===== src/rtl/led_pulse_stretcher_pkg.sv =====
// Shared state encoding for the LED / display driver family.
package led_pulse_stretcher_pkg;

    localparam int unsigned STATE_W = 2;

    typedef enum logic [STATE_W-1:0] {
        ST_IDLE = 2'd0,
        ST_ON   = 2'd1,
        ST_GAP  = 2'd2
    } led_state_e;

endpackage


===== src/rtl/led_pulse_stretcher_cycle_timer.sv =====
// Loadable down-counter that parks at zero; zero flag comes straight from the register.
module cycle_timer #(
    parameter int unsigned CNT_W = 32
) (
    input  logic             clk,
    input  logic             rst,
    input  logic             load,
    input  logic [CNT_W-1:0] load_val,
    output logic [CNT_W-1:0] value,
    output logic             zero
);

    logic [CNT_W-1:0] value_q, value_d;

    always_comb begin
        value_d = value_q;
        if (load) begin
            value_d = load_val;
        end else if (value_q != '0) begin
            value_d = value_q - 1'b1;
        end
    end

    always_ff @(posedge clk or negedge rst) begin
        if (!rst) begin
            value_q <= '0;
        end else begin
            value_q <= value_d;
        end
    end

    assign value = value_q;
    assign zero  = (value_q == '0);

endmodule


===== src/rtl/led_pulse_stretcher.sv =====
// Stretches single-cycle event pulses into fixed on/off LED blinks, queueing overlapping events.
module led_pulse_stretcher
    import led_pulse_stretcher_pkg::*;
#(
    parameter int unsigned ON_CYCLES  = 4,
    parameter int unsigned OFF_CYCLES = 2,
    parameter int unsigned CNT_W      = 32,
    parameter int unsigned PEND_W     = 4
) (
    input  logic              clk,
    input  logic              rst,
    input  logic              p_in,
    input  logic              ovf_clr,
    output logic              led_out,
    output logic              busy,
    output logic [PEND_W-1:0] pending,
    output logic              ovf
);

    localparam logic [CNT_W-1:0]  ON_LOAD   = CNT_W'(ON_CYCLES - 1);
    localparam logic [CNT_W-1:0]  OFF_LOAD  = CNT_W'(OFF_CYCLES - 1);
    localparam logic [PEND_W-1:0] PEND_MAX  = '1;

    led_state_e        state_q, state_d;
    logic [PEND_W-1:0] pend_q, pend_d;
    logic              ovf_q, ovf_d;
    logic              led_q, led_d;
    logic              busy_q, busy_d;
    logic              pend_inc, pend_dec;
    logic              tmr_load;
    logic [CNT_W-1:0]  tmr_load_val;
    logic [CNT_W-1:0]  tmr_value;
    logic              tmr_zero;

    cycle_timer #(
        .CNT_W(CNT_W)
    ) u_timer (
        .clk      (clk),
        .rst      (rst),
        .load     (tmr_load),
        .load_val (tmr_load_val),
        .value    (tmr_value),
        .zero     (tmr_zero)
    );

    always_comb begin
        state_d      = state_q;
        tmr_load     = 1'b0;
        tmr_load_val = '0;
        pend_inc     = 1'b0;
        pend_dec     = 1'b0;
        unique case (state_q)
            ST_IDLE: begin
                if (p_in) begin
                    state_d      = ST_ON;
                    tmr_load     = 1'b1;
                    tmr_load_val = ON_LOAD;
                end
            end
            ST_ON: begin
                pend_inc = p_in;
                if (tmr_zero) begin
                    state_d      = ST_GAP;
                    tmr_load     = 1'b1;
                    tmr_load_val = OFF_LOAD;
                end
            end
            ST_GAP: begin
                if (tmr_zero) begin
                    // A fresh pulse at gap exit either starts the blink directly
                    // (empty queue) or replaces the queued event being consumed.
                    if (pend_q != '0) begin
                        state_d      = ST_ON;
                        tmr_load     = 1'b1;
                        tmr_load_val = ON_LOAD;
                        pend_dec     = 1'b1;
                        pend_inc     = p_in;
                    end else if (p_in) begin
                        state_d      = ST_ON;
                        tmr_load     = 1'b1;
                        tmr_load_val = ON_LOAD;
                    end else begin
                        state_d = ST_IDLE;
                    end
                end else begin
                    pend_inc = p_in;
                end
            end
            default: state_d = ST_IDLE;
        endcase
    end

    always_comb begin
        pend_d = pend_q;
        ovf_d  = ovf_q;
        if (ovf_clr) begin
            ovf_d = 1'b0;
        end
        if (pend_inc && !pend_dec) begin
            if (pend_q == PEND_MAX) begin
                ovf_d = 1'b1;
            end else begin
                pend_d = pend_q + 1'b1;
            end
        end else if (pend_dec && !pend_inc) begin
            pend_d = pend_q - 1'b1;
        end
        led_d  = (state_d == ST_ON);
        busy_d = (state_d != ST_IDLE);
    end

    always_ff @(posedge clk or negedge rst) begin
        if (!rst) begin
            state_q <= ST_IDLE;
            pend_q  <= '0;
            ovf_q   <= 1'b0;
            led_q   <= 1'b0;
            busy_q  <= 1'b0;
        end else begin
            state_q <= state_d;
            pend_q  <= pend_d;
            ovf_q   <= ovf_d;
            led_q   <= led_d;
            busy_q  <= busy_d;
        end
    end

    assign led_out = led_q;
    assign busy    = busy_q;
    assign pending = pend_q;
    assign ovf     = ovf_q;

endmodule


===== config.mk =====
export PLATFORM = ihp-sg13g2
export DESIGN_NAME = led_pulse_stretcher
export DESIGN_NICKNAME = d
export VERILOG_FILES = /design/src/rtl/led_pulse_stretcher_pkg.sv /design/src/rtl/led_pulse_stretcher_cycle_timer.sv /design/src/rtl/led_pulse_stretcher.sv
export SDC_FILE = /design/constraint.sdc
export NUM_CORES = 1
export LEC_CHECK = 0
export BUFFER_PORTS_ARGS = -buffer_cell sg13g2_buf_2
export CAP_MARGIN = 20
export CORE_MARGIN = 20
export CORE_UTILIZATION = 25
export CTS_BUF_LIST = sg13g2_buf_8
export CTS_CLUSTER_DIAMETER = 120
export DETAILED_ROUTE_END_ITERATION = 12
export GPL_TIMING_DRIVEN = 0
export PLACE_DENSITY = 0.45
export SLEW_MARGIN = 20
export SYNTH_ARGS = -nofsm -noshare
export SYNTH_HDL_FRONTEND = slang
export SYNTH_SLANG_ARGS = --single-unit

===== constraint.sdc =====
create_clock -name clk -period 1.7 [get_ports clk]
set_clock_uncertainty 0.2 [all_clocks]
set_input_delay 0.17 -clock clk [delete_from_list [all_inputs] [get_ports clk]]
set_output_delay 0.17 -clock clk [all_outputs]
set_load 0.005 [all_outputs]

Word level (Yosys, flattened, before mapping) --
Cells that the tools add are included.
Word-level totals: flip-flop bits (word level) 41, input port bits 4, output and inout bits 7
Operators by class: $add $sub $neg 3, equal/unequal tests 5, mux-type cells 30, reductions and logical operators 12
Operators with widths (number):
- $mux 32 | 4
- $pmux 32 s3 | 1
- $logic_not 32->1 | 1
- $reduce_bool 32->1 | 1
- $sub 32x1->32 const B | 1
- $mux 1 | 15
- $mux 4 | 3
- $mux 2 | 4
- $pmux 2 s3 | 1
- $reduce_bool 2->1 | 3
- $add 4x1->4 const B | 1
- $eq 2x1->1 const B | 2
- $eq 4x4->1 const B | 1
- $reduce_bool 4->1 | 1
- $sub 4x1->4 const B | 1
- $pmux 1 s3 | 1
- $eq 2x2->1 const B | 1
- $logic_and 1x1->1 | 2
- $logic_not 1->1 | 2
- $logic_not 2->1 | 1
- $ne 2x2->1 const B | 1
- $pmux 1 s2 | 1
- $reduce_and 2->1 | 1

Depth between registers and ports, before layout --
Gate-level depths: netlist of run 1.
word-level depth 8, mapped depth 10

Modules after synthesis --
A second synthesis of run 1 with hierarchy kept.
Second synthesis, totals: cell total of the unflattened synthesis 260, area, all modules 4192.9 µm²
By module, submodules not included:
- cycle_timer | times used 1, cells each 212, area an instance 3394.6 µm², sequential area each 1567.6 µm²
- led_pulse_stretcher | times used 1, cells each 48, area an instance 798.3 µm², sequential area each 391.9 µm²

Least setup slack after synthesis of run 1 --
OpenSTA, ideal clock, no wires.
path type register to register, from register u_timer.value_q[16], in the netlist u_timer.value[16], to register u_timer.value_q[13], in the netlist u_timer.value[13], data arrival time 1.311 ns, slack 0.058 ns, stages on the path, launching flop included 11, buffers on the path 4, period minus slack after synthesis 1.642 ns, path through dfrbpq_1 > or4_1 > buf_2 > or4_1 > buf_1 > nor3_2 > a21oi_1 > o21ai_1 > buf_2 > buf_8 > a21oi_1
On the way: word-level cells in the longest chain between the ends 4
RTL lines:
- from (decl) | RTL line led_pulse_stretcher_cycle_timer.sv:13 | logic [CNT_W-1:0] value_q, value_d;
- from (signal assigned) | RTL line led_pulse_stretcher_cycle_timer.sv:28 | value_q <= value_d;
- $logic_not 32->1 | RTL line led_pulse_stretcher_cycle_timer.sv:33 | assign zero = (value_q == '0);
- $mux 32 (tied with other cells) | RTL line led_pulse_stretcher.sv:69 | if (tmr_zero) begin
- $pmux 32 s3 or $pmux 1 s3 (tied branches) | RTL line led_pulse_stretcher.sv:52 | unique case (state_q)
- $mux 32 or $reduce_bool 2->1 (tied branches)
Parallel ways exist; a longest one is shown, timed or not. A chain may end at the register's enable or synchronous reset.

Final worst setup path of run 1 --
from register u_timer.value_q[15], in the netlist u_timer.value[15], to register u_timer.value_q[28], in the netlist u_timer.value[28]
On the way: word-level cells in the longest chain between the ends 4
RTL lines:
- branches (longest 4 deep; another with $sub 32x1->32)
Parallel ways; which one is timed is not known. The select of a mux whose other input is x is not followed.

==> summary.txt, run 1 <==
outcome: finished, violations left
failing checks: negative setup slack
syn nets: 251
post-route cell area: 5150 µm²
Final Cycle Share: 103%
initial DRC count: 78
CTS root buf: buf_8
Hold Crit Class: input pin to async pin
reg2reg start: u_timer.value[15]$_DFFE_PN0P_
Worst-Margin Slew: 0.271 ns
initial antenna violation count: 0
Post-DRT Antenna Nets: 0
DR WL/cell: 24.8 µm
Overall Global Routing Usage: 3.60%
Seq cells post-synth: 40
TritonCTS Buffers: 9
CTS sink cnt: 40
critical path class: flop to flop
Site Rows: 32
CTS tree: built
TritonRoute pass-1 iters: 4
Startpoint Class: flop
Post-Route WL: 7760 µm
# Taps: 0
n_diodes: 0
Final Util: 33.6%
Max IR drop VDD: 8.18 mV
max_slew headroom: 89.2%
fin. max-slew vios: 0
post-DP HPWL: 5090 µm
post-synthesis sequential area ratio: 48.4%
Leak Pwr: 663 nW
commonest register cell after synthesis: dfrbpq_1
CTS Buffer Depth: 2
placed inst area: 4260 µm²
fin crit period: 1.75 ns
clock latency on the worst-skew pair: 0.17 ns
fraction of layout cells with a size suffix above 1: 27.2%
synthesized area: 4050 µm²
vias in the first global route: 1968
Clk pin slew, worst setup/hold paths: 0.03 ns
Synth Instances: 247
Crit. End Element: flop
DIE AREA: 28000 µm²
RSZ-0062 raised after global routing: true
# H-tree levels: 3
MaxCap Viol Count: 0
# IOs: 11
post-synth top area share: 48.4%
IO buf count: 9
post-route setup slack: -0.0505 ns
Placer Congestion: 0.469
max-fanout violation count: 0
Tot Pwr: 3.49 mW
Die H: 167 µm
Yosys cell types: 30
Initial Util: 26.4%
DRC: 0
wl on Metal2: 4300 µm
hold_ws: 0.0957 ns
Synth area leaders: dfrbpq_1 (48%), xnor2_1 (6.5%), nor2_1 (6.3%)
WP data required: 1.56 ns
Crit path arrival time: 1.61 ns
CP Launch Point: u_timer.value[15]$_DFFE_PN0P_
syn avg cell area: 16.4 µm²
vias post-DR: 1929
Setup Total Neg Slack: -0.535 ns
largest net degree at the start of global routing: 9
Fmax: 571 MHz
Yosys warnings: 1
setup violators final: 27
final-stage net count: 319
PD cells: 677 nW/µm²
first-pass GRT wire length: 11600 µm
Metal4 WL: 107 µm
critical path fanouts, max: 8
vias per inst: 6.16
WL Metal3: 3350 µm
Fin. Hold Viols: 0
grt total ovfl: 0
Syn-to-layout area delta: 27.2%
Reg2Reg Setup Slack: -0.05 ns
Yosys top cell by area: dfrbpq_1
Core Footprint: 15300 µm²
die width: 167 µm
[placed cells by master (no fill, tap or decap), drive strengths merged, types with 2 or more instances in the layout]
cell type / count
nand3b: 2
nor2b: 5
or4: 6
buf: 80
and4: 6
mux2: 2
inv: 5
nor4: 10
nand2b: 2
o21ai: 19
dfrbpq: 40
and2: 2
nor2: 35
nand2: 18
a21oi: 22
xnor2: 18
xor2: 7
a21o: 3
nor3: 12
nand3: 5
or2: 6
nand4: 4
[report_power, final]
part / total [mW] / internal [mW] / switching, mW
clock network: 0.637 / 0.388 / 0.248
registers: 1.95 / 1.74 / 0.204
logic: 0.901 / 0.451 / 0.450
[cells in the mapped netlist, types with 3 or more instances]
master / number
dfrbpq_1: 40
nor2_1: 35
a21oi_1: 22
o21ai_1: 19
nand2_1: 18
xnor2_1: 18
nor3_1: 11
nor4_1: 9
buf_1: 7
xor2_1: 7
and4_1: 6
or2_1: 6
or4_1: 6
inv_1: 5
nand3_1: 5
nor2b_1: 5
buf_2: 4
nand4_1: 4
a21o_1: 3
buf_8: 3
[cells by family (layout without fill, tap and decap cells)]
family	count (synthesis)	after routing	synth area share (%)
DFF	40	40	48.4
muxes	2	2	0.896
xor gates and xnor gates	25	25	8.96
and+or+nand+nor	115	115	26.4
buffers and inverters	20	86	4.93
AOI/OAI and AO/OA	45	45	10.4
[sequential cells by signal, indices dropped and copies added (netlist names)]
register and cells:
busy 1, led_out 1, ovf 1, pending 4, state_q 1, u_timer.value 32
[worst max-delay path: stages, from the launching register on]
cell and delay [ns]:
dfrbpq_2 0.19, or4_1 0.22, or4_1 0.23, buf_2 0.10, or4_1 0.22, buf_8 0.09
buf_16 0.07, nor4_2 0.13, xnor2_1 0.13, nor2_2 0.05
[final cells by class]
cell class	instances	area, µm²
clock buffer	9	212
buffer	11	149
fill	1022	10200
multi-input combinational	187	2100
sequential	40	1970
inverter	5	29.0
timing repair buffer	61	689
[worst paths after layout]
path | endpoint | depth (start not counted)
max | u_timer.value[28]$_DFFE_PN0P_ | 9
min | u_timer.value[2]$_DFFE_PN0P_ | 2
max reg2reg | u_timer.value[28]$_DFFE_PN0P_ | 9
min reg2reg | u_timer.value[31]$_DFFE_PN0P_ | 2
max in group asynchronous | led_out$_DFF_PN0_ | 4
min in group clk | u_timer.value[31]$_DFFE_PN0P_ | 2
[stage by stage]
stage / instances / worst slack [ns]
after global routing: 313 / -0.135
after floorplan: 247 / 0.0580
after detailed placement: 274 / -0.454
after CTS: 298 / 0.00244
final: 313 / -0.0505
after global placement: 256 / -0.225
[layer usage]
metal   vias up  track usage (%)  share of wire [%]
Metal1     1027                -                  -
Metal2      889             8.26                 55
Metal3       13             6.32                 43
Metal4        0                0                1.4
Metal5        -                0                  0
[timing repair]
| item | in CTS | in global routing |
|---|---|---|
| hold buffers | 1 | 0 |
| pin swaps | 8 | 28 |
| endpoints found under the setup margin | 39 | 39 |
| setup buffers | 16 | 17 |
| resized for setup | 27 | 45 |
| endpoints found under the hold margin | 1 | 0 |
Power figures use the tool's default switching activity.
==> run 2, diff against run 1 <==
CTS_BUF_LIST = sg13g2_buf_4 sg13g2_buf_8 sg13g2_buf_16   (was sg13g2_buf_8)
==> summary.txt, run 2 (same netlist as run 1, synthesis figures left out) <==
logic gate share of total power: 26.7% (+0.9 points)
WL Metal3: 3320 µm (-0.96%)
clock share of power: 12.8% (-5.5 points)
initial antenna violation count: 0 (unchanged)
Post-Layout Cell Count: 307 (-1.9%)
critical path class: flop to flop
placed insts: 274 (unchanged)
failing checks: negative setup slack
CTS root buf: buf_4
CTS tree: built
initial DRC count: 82 (+5.1%)
Placer Congestion: 0.469 (unchanged)
Syn-to-layout area delta: 24.1%
PD cells: 640 nW/µm² (-5.5%)
CTS sink cnt: 40 (unchanged)
Site Rows: 32 (unchanged)
post-route setup slack: -0.0339 ns (+0.0167 ns)
RSZ-0062 raised after global routing: true
grt total ovfl: 0 (unchanged)
WP data required: 1.61 ns (+0.05 ns)
Worst-Margin Slew: 0.303 ns (+0.0324 ns)
wl on Metal2: 4160 µm (-3.3%)
largest net degree at the start of global routing: 9 (unchanged)
P_int: 2.36 mW (-8.5%)
TritonCTS Buffers: 9 (unchanged)
DRC: 0 (unchanged)
Leak Pwr: 667 nW (+0.73%)
Startpoint Class: flop
vias in the first global route: 1982 (+0.71%)
DR WL/cell: 24.6 µm (-0.58%)
Post-DRT Antenna Nets: 0 (unchanged)
critical path fanouts, max: 8 (unchanged)
Sw Ratio: 26.5% (+0.64 points)
clock latency on the worst-skew pair: 0.23 ns (+0.06 ns)
Crit. End Element: flop
hold_ws: 0.0401 ns (-0.0556 ns)
# Taps: 0 (unchanged)
Flop pwr share: 60.4% (+4.5 points)
Hold Crit Class: input pin to async pin
commonest cells after routing, fill and taps aside: buf_1 (37), dfrbpq_1 (34), nor2_1 (20)
n_diodes: 0 (unchanged)
MaxCap Viol Count: 0 (unchanged)
Post-Route WL: 7570 µm (-2.5%)
fin crit period: 1.73 ns (-0.0167 ns)
Crit path arrival time: 1.65 ns (+0.04 ns)
vias post-DR: 1930 (+0.052%)
commonest non-fill, non-tap cell in the layout: buf_1
fraction of layout cells with a size suffix above 1: 27.7% (+0.53 points)
P_sw: 0.853 mW (-5.5%)
# IOs: 11 (unchanged)
first-pass GRT wire length: 11700 µm (+0.43%)
Max IR drop VDD: 7.37 mV (-9.9%)
Overall Global Routing Usage: 3.59% (about the same)
final-stage net count: 313 (-1.9%)
Initial Util: 26.4% (unchanged)
Tot Pwr: 3.22 mW (-7.7%)
IO buf count: 9 (unchanged)
setup violators final: 3 (-89%)
Fmax: 577 MHz (+0.96%)
TritonRoute pass-1 iters: 4 (unchanged)
die width: 167 µm (unchanged)
Die H: 167 µm (unchanged)
max-fanout violation count: 0 (unchanged)
fin. max-slew vios: 0 (unchanged)
CTS Buffer Depth: 2 (unchanged)
max FFs per register: 32 (unchanged)
vias per inst: 6.29 (+2.0%)
Core Footprint: 15300 µm² (unchanged)
Metal4 WL: 90 µm (-16%)
Clk pin slew, worst setup/hold paths: 0.05 ns (+0.02 ns)
post-route cell area: 5030 µm² (-2.4%)
# H-tree levels: 3 (unchanged)
DIE AREA: 28000 µm² (unchanged)
Final Util: 32.8% (-0.81 points)
Final Cycle Share: 102% (-0.98 points)
Fin. Hold Viols: 0 (unchanged)
max_slew headroom: 87.9% (-1.3 points)
placed inst area: 4260 µm² (unchanged)
outcome: finished, violations left
post-DP HPWL: 5090 µm (unchanged)
## run 2: worst max-delay path, cell delays in order (launching register included)
cell and delay [ns]:
dfrbpq_2 0.20, or4_1 0.22, or4_1 0.21, buf_1 0.09
or4_1 0.22, buf_8 0.09, buf_16 0.07, nor4_2 0.13
xnor2_1 0.13, nor2_2 0.05
## run 2: stage by stage
stage,TNS [ns],setup slack (ns)
2_1_floorplan,0,0.0580
3_3_place_gp,-7.33,-0.225
3_5_place_dp,-13.19,-0.454
4_1_cts,0,0.00138
5_1_grt,-3.20,-0.123
6_report,-0.0359,-0.0339
## run 2: cell type report
class	instances	area, µm²
Multi-Input combinational cell	187	2100
Buffer	11	149
Timing Repair Buffer	55	642
Fill cell	1028	10300
Sequential cell	40	1970
Clock buffer	9	131
Inverter	5	29.0
## run 2: per-layer routing
layer	GRT usage (%)	up-vias	part of all wire, %
Metal4	0	0	1.2
Metal3	6.29	23	44
Metal2	8.29	889	55
Metal1	-	1018	-
Metal5	0	-	0
## run 2: timing repair
action,in CTS,in global routing
gates cloned,0,0
setup buffers,16,11
setup endpoints to repair,39,38
hold endpoints to repair,1,0
pin swaps,7,25
resized for setup,31,42
hold buffers,1,0
## run 2: worst paths after layout
| kind | endpoint | slack (ns) | start | cells past startpoint |
|---|---|---|---|---|
| max | u_timer.value[28]$_DFFE_PN0P_ | -0.03 | u_timer.value[16]$_DFFE_PN0P_ | 9 |
| min reg2reg | u_timer.value[31]$_DFFE_PN0P_ | 0.10 | u_timer.value[31]$_DFFE_PN0P_ | 2 |
| max reg2reg | u_timer.value[28]$_DFFE_PN0P_ | -0.03 | u_timer.value[16]$_DFFE_PN0P_ | 9 |
| min in group clk | u_timer.value[31]$_DFFE_PN0P_ | 0.10 | u_timer.value[31]$_DFFE_PN0P_ | 2 |
| max in group asynchronous | led_out$_DFF_PN0_ | 0.63 | rst | 4 |
| min | u_timer.value[2]$_DFFE_PN0P_ | 0.04 | rst | 2 |
## run 2: power groups by stage
stage               logic [mW]  registers, mW  clock network [mW]
floorplan                0.514           1.90                   0
global placement         0.658           1.95                   0
detailed placement       0.692           1.93                   0
CTS                      0.751           1.94               0.429
global route             0.948           1.98               0.460
finish                   0.859           1.94               0.413
==> run 3, diff against run 2 <==
CTS_CLUSTER_SIZE = 4   (was unset)
RECOVER_POWER = 50   (was unset)
==> summary.txt, run 3 (same netlist as run 1, synthesis figures left out) <==
Placer Congestion: 0.469 (unchanged)
Overall Global Routing Usage: 3.59% (unchanged)
Leak Pwr: 667 nW (about the same)
fin. max-slew vios: 0 (unchanged)
Reg2Reg Setup Slack: -0.03 ns (about the same)
final-stage net count: 313 (unchanged)
Sw Ratio: 26.6% (+0.050 points)
Core Footprint: 15300 µm² (unchanged)
DIE AREA: 28000 µm² (unchanged)
Site Rows: 32 (unchanged)
Worst-Margin Slew: 0.303 ns (unchanged)
commonest non-fill, non-tap cell in the layout: buf_1
Tot Pwr: 3.21 mW (-0.27%)
commonest cells after routing, fill and taps aside: buf_1 (43), dfrbpq_1 (34), nor2_1 (20)
MaxCap Viol Count: 0 (unchanged)
Final Cycle Share: 102% (about the same)
Initial Util: 26.4% (unchanged)
P_int: 2.35 mW (-0.34%)
hold_ws: 0.0396 ns (-0.000533 ns)
Post-Route WL: 7550 µm (-0.21%)
fin crit period: 1.73 ns (-0.00000160 ns)
failing checks: negative setup slack
IO buf count: 9 (unchanged)
max-fanout violation count: 0 (unchanged)
post-route setup slack: -0.0339 ns (+0.00000160 ns)
# H-tree levels: 3 (unchanged)
vias post-DR: 1930 (unchanged)
worst r2r path cells: 9 (unchanged)
CTS tree: built
max FFs per register: 32 (unchanged)
Startpoint Class: flop
Place WS: -0.454 ns (unchanged)
initial antenna violation count: 0 (unchanged)
critical path fanouts, max: 8 (unchanged)
n_diodes: 0 (unchanged)
Syn-to-layout area delta: 23.8%
clock share of power: 12.9% (about the same)
Die H: 167 µm (unchanged)
Clk pin slew, worst setup/hold paths: 0.05 ns (about the same)
Final Util: 32.7% (-0.071 points)
outcome: finished, violations left
DRC: 0 (unchanged)
clock latency on the worst-skew pair: 0.23 ns (about the same)
CTS Buffer Depth: 2 (unchanged)
TritonCTS Buffers: 9 (unchanged)
largest net degree at the start of global routing: 9 (unchanged)
WP data required: 1.61 ns (about the same)
worst r2r dst: u_timer.value[28]$_DFFE_PN0P_
fraction of layout cells with a size suffix above 1: 25.7% (-2.0 points)
max_slew headroom: 87.9% (unchanged)
PD cells: 640 nW/µm² (about the same)
TritonRoute pass-1 iters: 4 (unchanged)
vias in the first global route: 1982 (unchanged)
Fin. Hold Viols: 0 (unchanged)
setup violators final: 3 (unchanged)
CTS sink cnt: 40 (unchanged)
initial DRC count: 73 (-11%)
Flop pwr share: 60.6% (+0.2 points)
Hold Crit Class: input pin to async pin
# IOs: 11 (unchanged)
DR WL/cell: 24.6 µm (-0.21%)
logic gate share of total power: 26.6% (about the same)
CTS root buf: buf_4
P_sw: 0.852 mW (about the same)
first-pass GRT wire length: 11700 µm (unchanged)
grt total ovfl: 0 (unchanged)
critical path class: flop to flop
reg2reg start: u_timer.value[16]$_DFFE_PN0P_
Fmax: 577 MHz (unchanged)
die width: 167 µm (unchanged)
Crit. End Element: flop
# Taps: 0 (unchanged)
vias per inst: 6.29 (unchanged)
Crit path arrival time: 1.65 ns (about the same)
Post-DRT Antenna Nets: 0 (unchanged)
Max IR drop VDD: 7.38 mV (+0.14%)
RSZ-0062 raised after global routing: true
post-DP HPWL: 5090 µm (unchanged)
==> run 3: per-layer routing <==
layer   track usage, %  up-vias  wire (µm)
Metal5               0        -          0
Metal4               0        0         69
Metal3            6.29       19       3310
Metal2            8.29      895       4170
Metal1               -     1016          -
==> run 3: layout make-up <==
class	count	area, µm²
buffer	11	149
clock buffer	9	131
fill	1029	10300
inverter	5	29.0
multi-input combinational	187	2100
sequential	40	1970
timing repair buffer	55	631
==> run 3: power groups by stage <==
stage	sequential (mW)	combinational, mW	clock, mW
finish	1.94	0.852	0.413
global route	1.97	0.940	0.460
CTS	1.94	0.751	0.429
detailed placement	1.93	0.692	0
global placement	1.95	0.658	0
floorplan	1.90	0.514	0
==> run 3: critical path: stages, from the launching register on <==
cell      delay [ns]
dfrbpq_2        0.20
or4_1           0.22
or4_1           0.21
buf_1           0.09
or4_1           0.22
buf_8           0.09
buf_16          0.07
nor4_2          0.13
xnor2_1         0.13
nor2_2          0.05
==> run 3: timing repair <==
item / CTS / global route
hold buffers: 1 / 0
pin swaps: 7 / 25
resized for setup: 31 / 42
setup buffers: 16 / 11
endpoints found under the setup margin: 39 / 38
endpoints found under the hold margin: 1 / 0
==> run 3: stage by stage <==
step / cells / setup TNS, ns / cell area, µm²
final: 307 / -0.0353 / 5020
after global routing: 307 / -3.20 / 5020
after CTS: 298 / 0 / 4660
after detailed placement: 274 / -13.19 / 4260
after global placement: 256 / -7.33 / 4130
after floorplan: 247 / 0 / 4050
==> run 3: worst max path at each step <==
| stage | startpoint | to | slack (ns) | depth (start not counted) |
|---|---|---|---|---|
| 2_1_floorplan | u_timer.value[16]$_DFFE_PN0P_ | u_timer.value[13]$_DFFE_PN0P_ | 0.06 | 10 |
| 3_3_place_gp | u_timer.value[2]$_DFFE_PN0P_ | pending[1]$_DFFE_PN0P_ | -0.23 | 7 |
| 3_5_place_dp | u_timer.value[4]$_DFFE_PN0P_ | u_timer.value[20]$_DFFE_PN0P_ | -0.45 | 10 |
| 4_1_cts | u_timer.value[3]$_DFFE_PN0P_ | u_timer.value[6]$_DFFE_PN0P_ | 0.001 | 10 |
| 5_1_grt | u_timer.value[17]$_DFFE_PN0P_ | u_timer.value[28]$_DFFE_PN0P_ | -0.12 | 9 |
| 6_report | u_timer.value[16]$_DFFE_PN0P_ | u_timer.value[28]$_DFFE_PN0P_ | -0.03 | 9 |
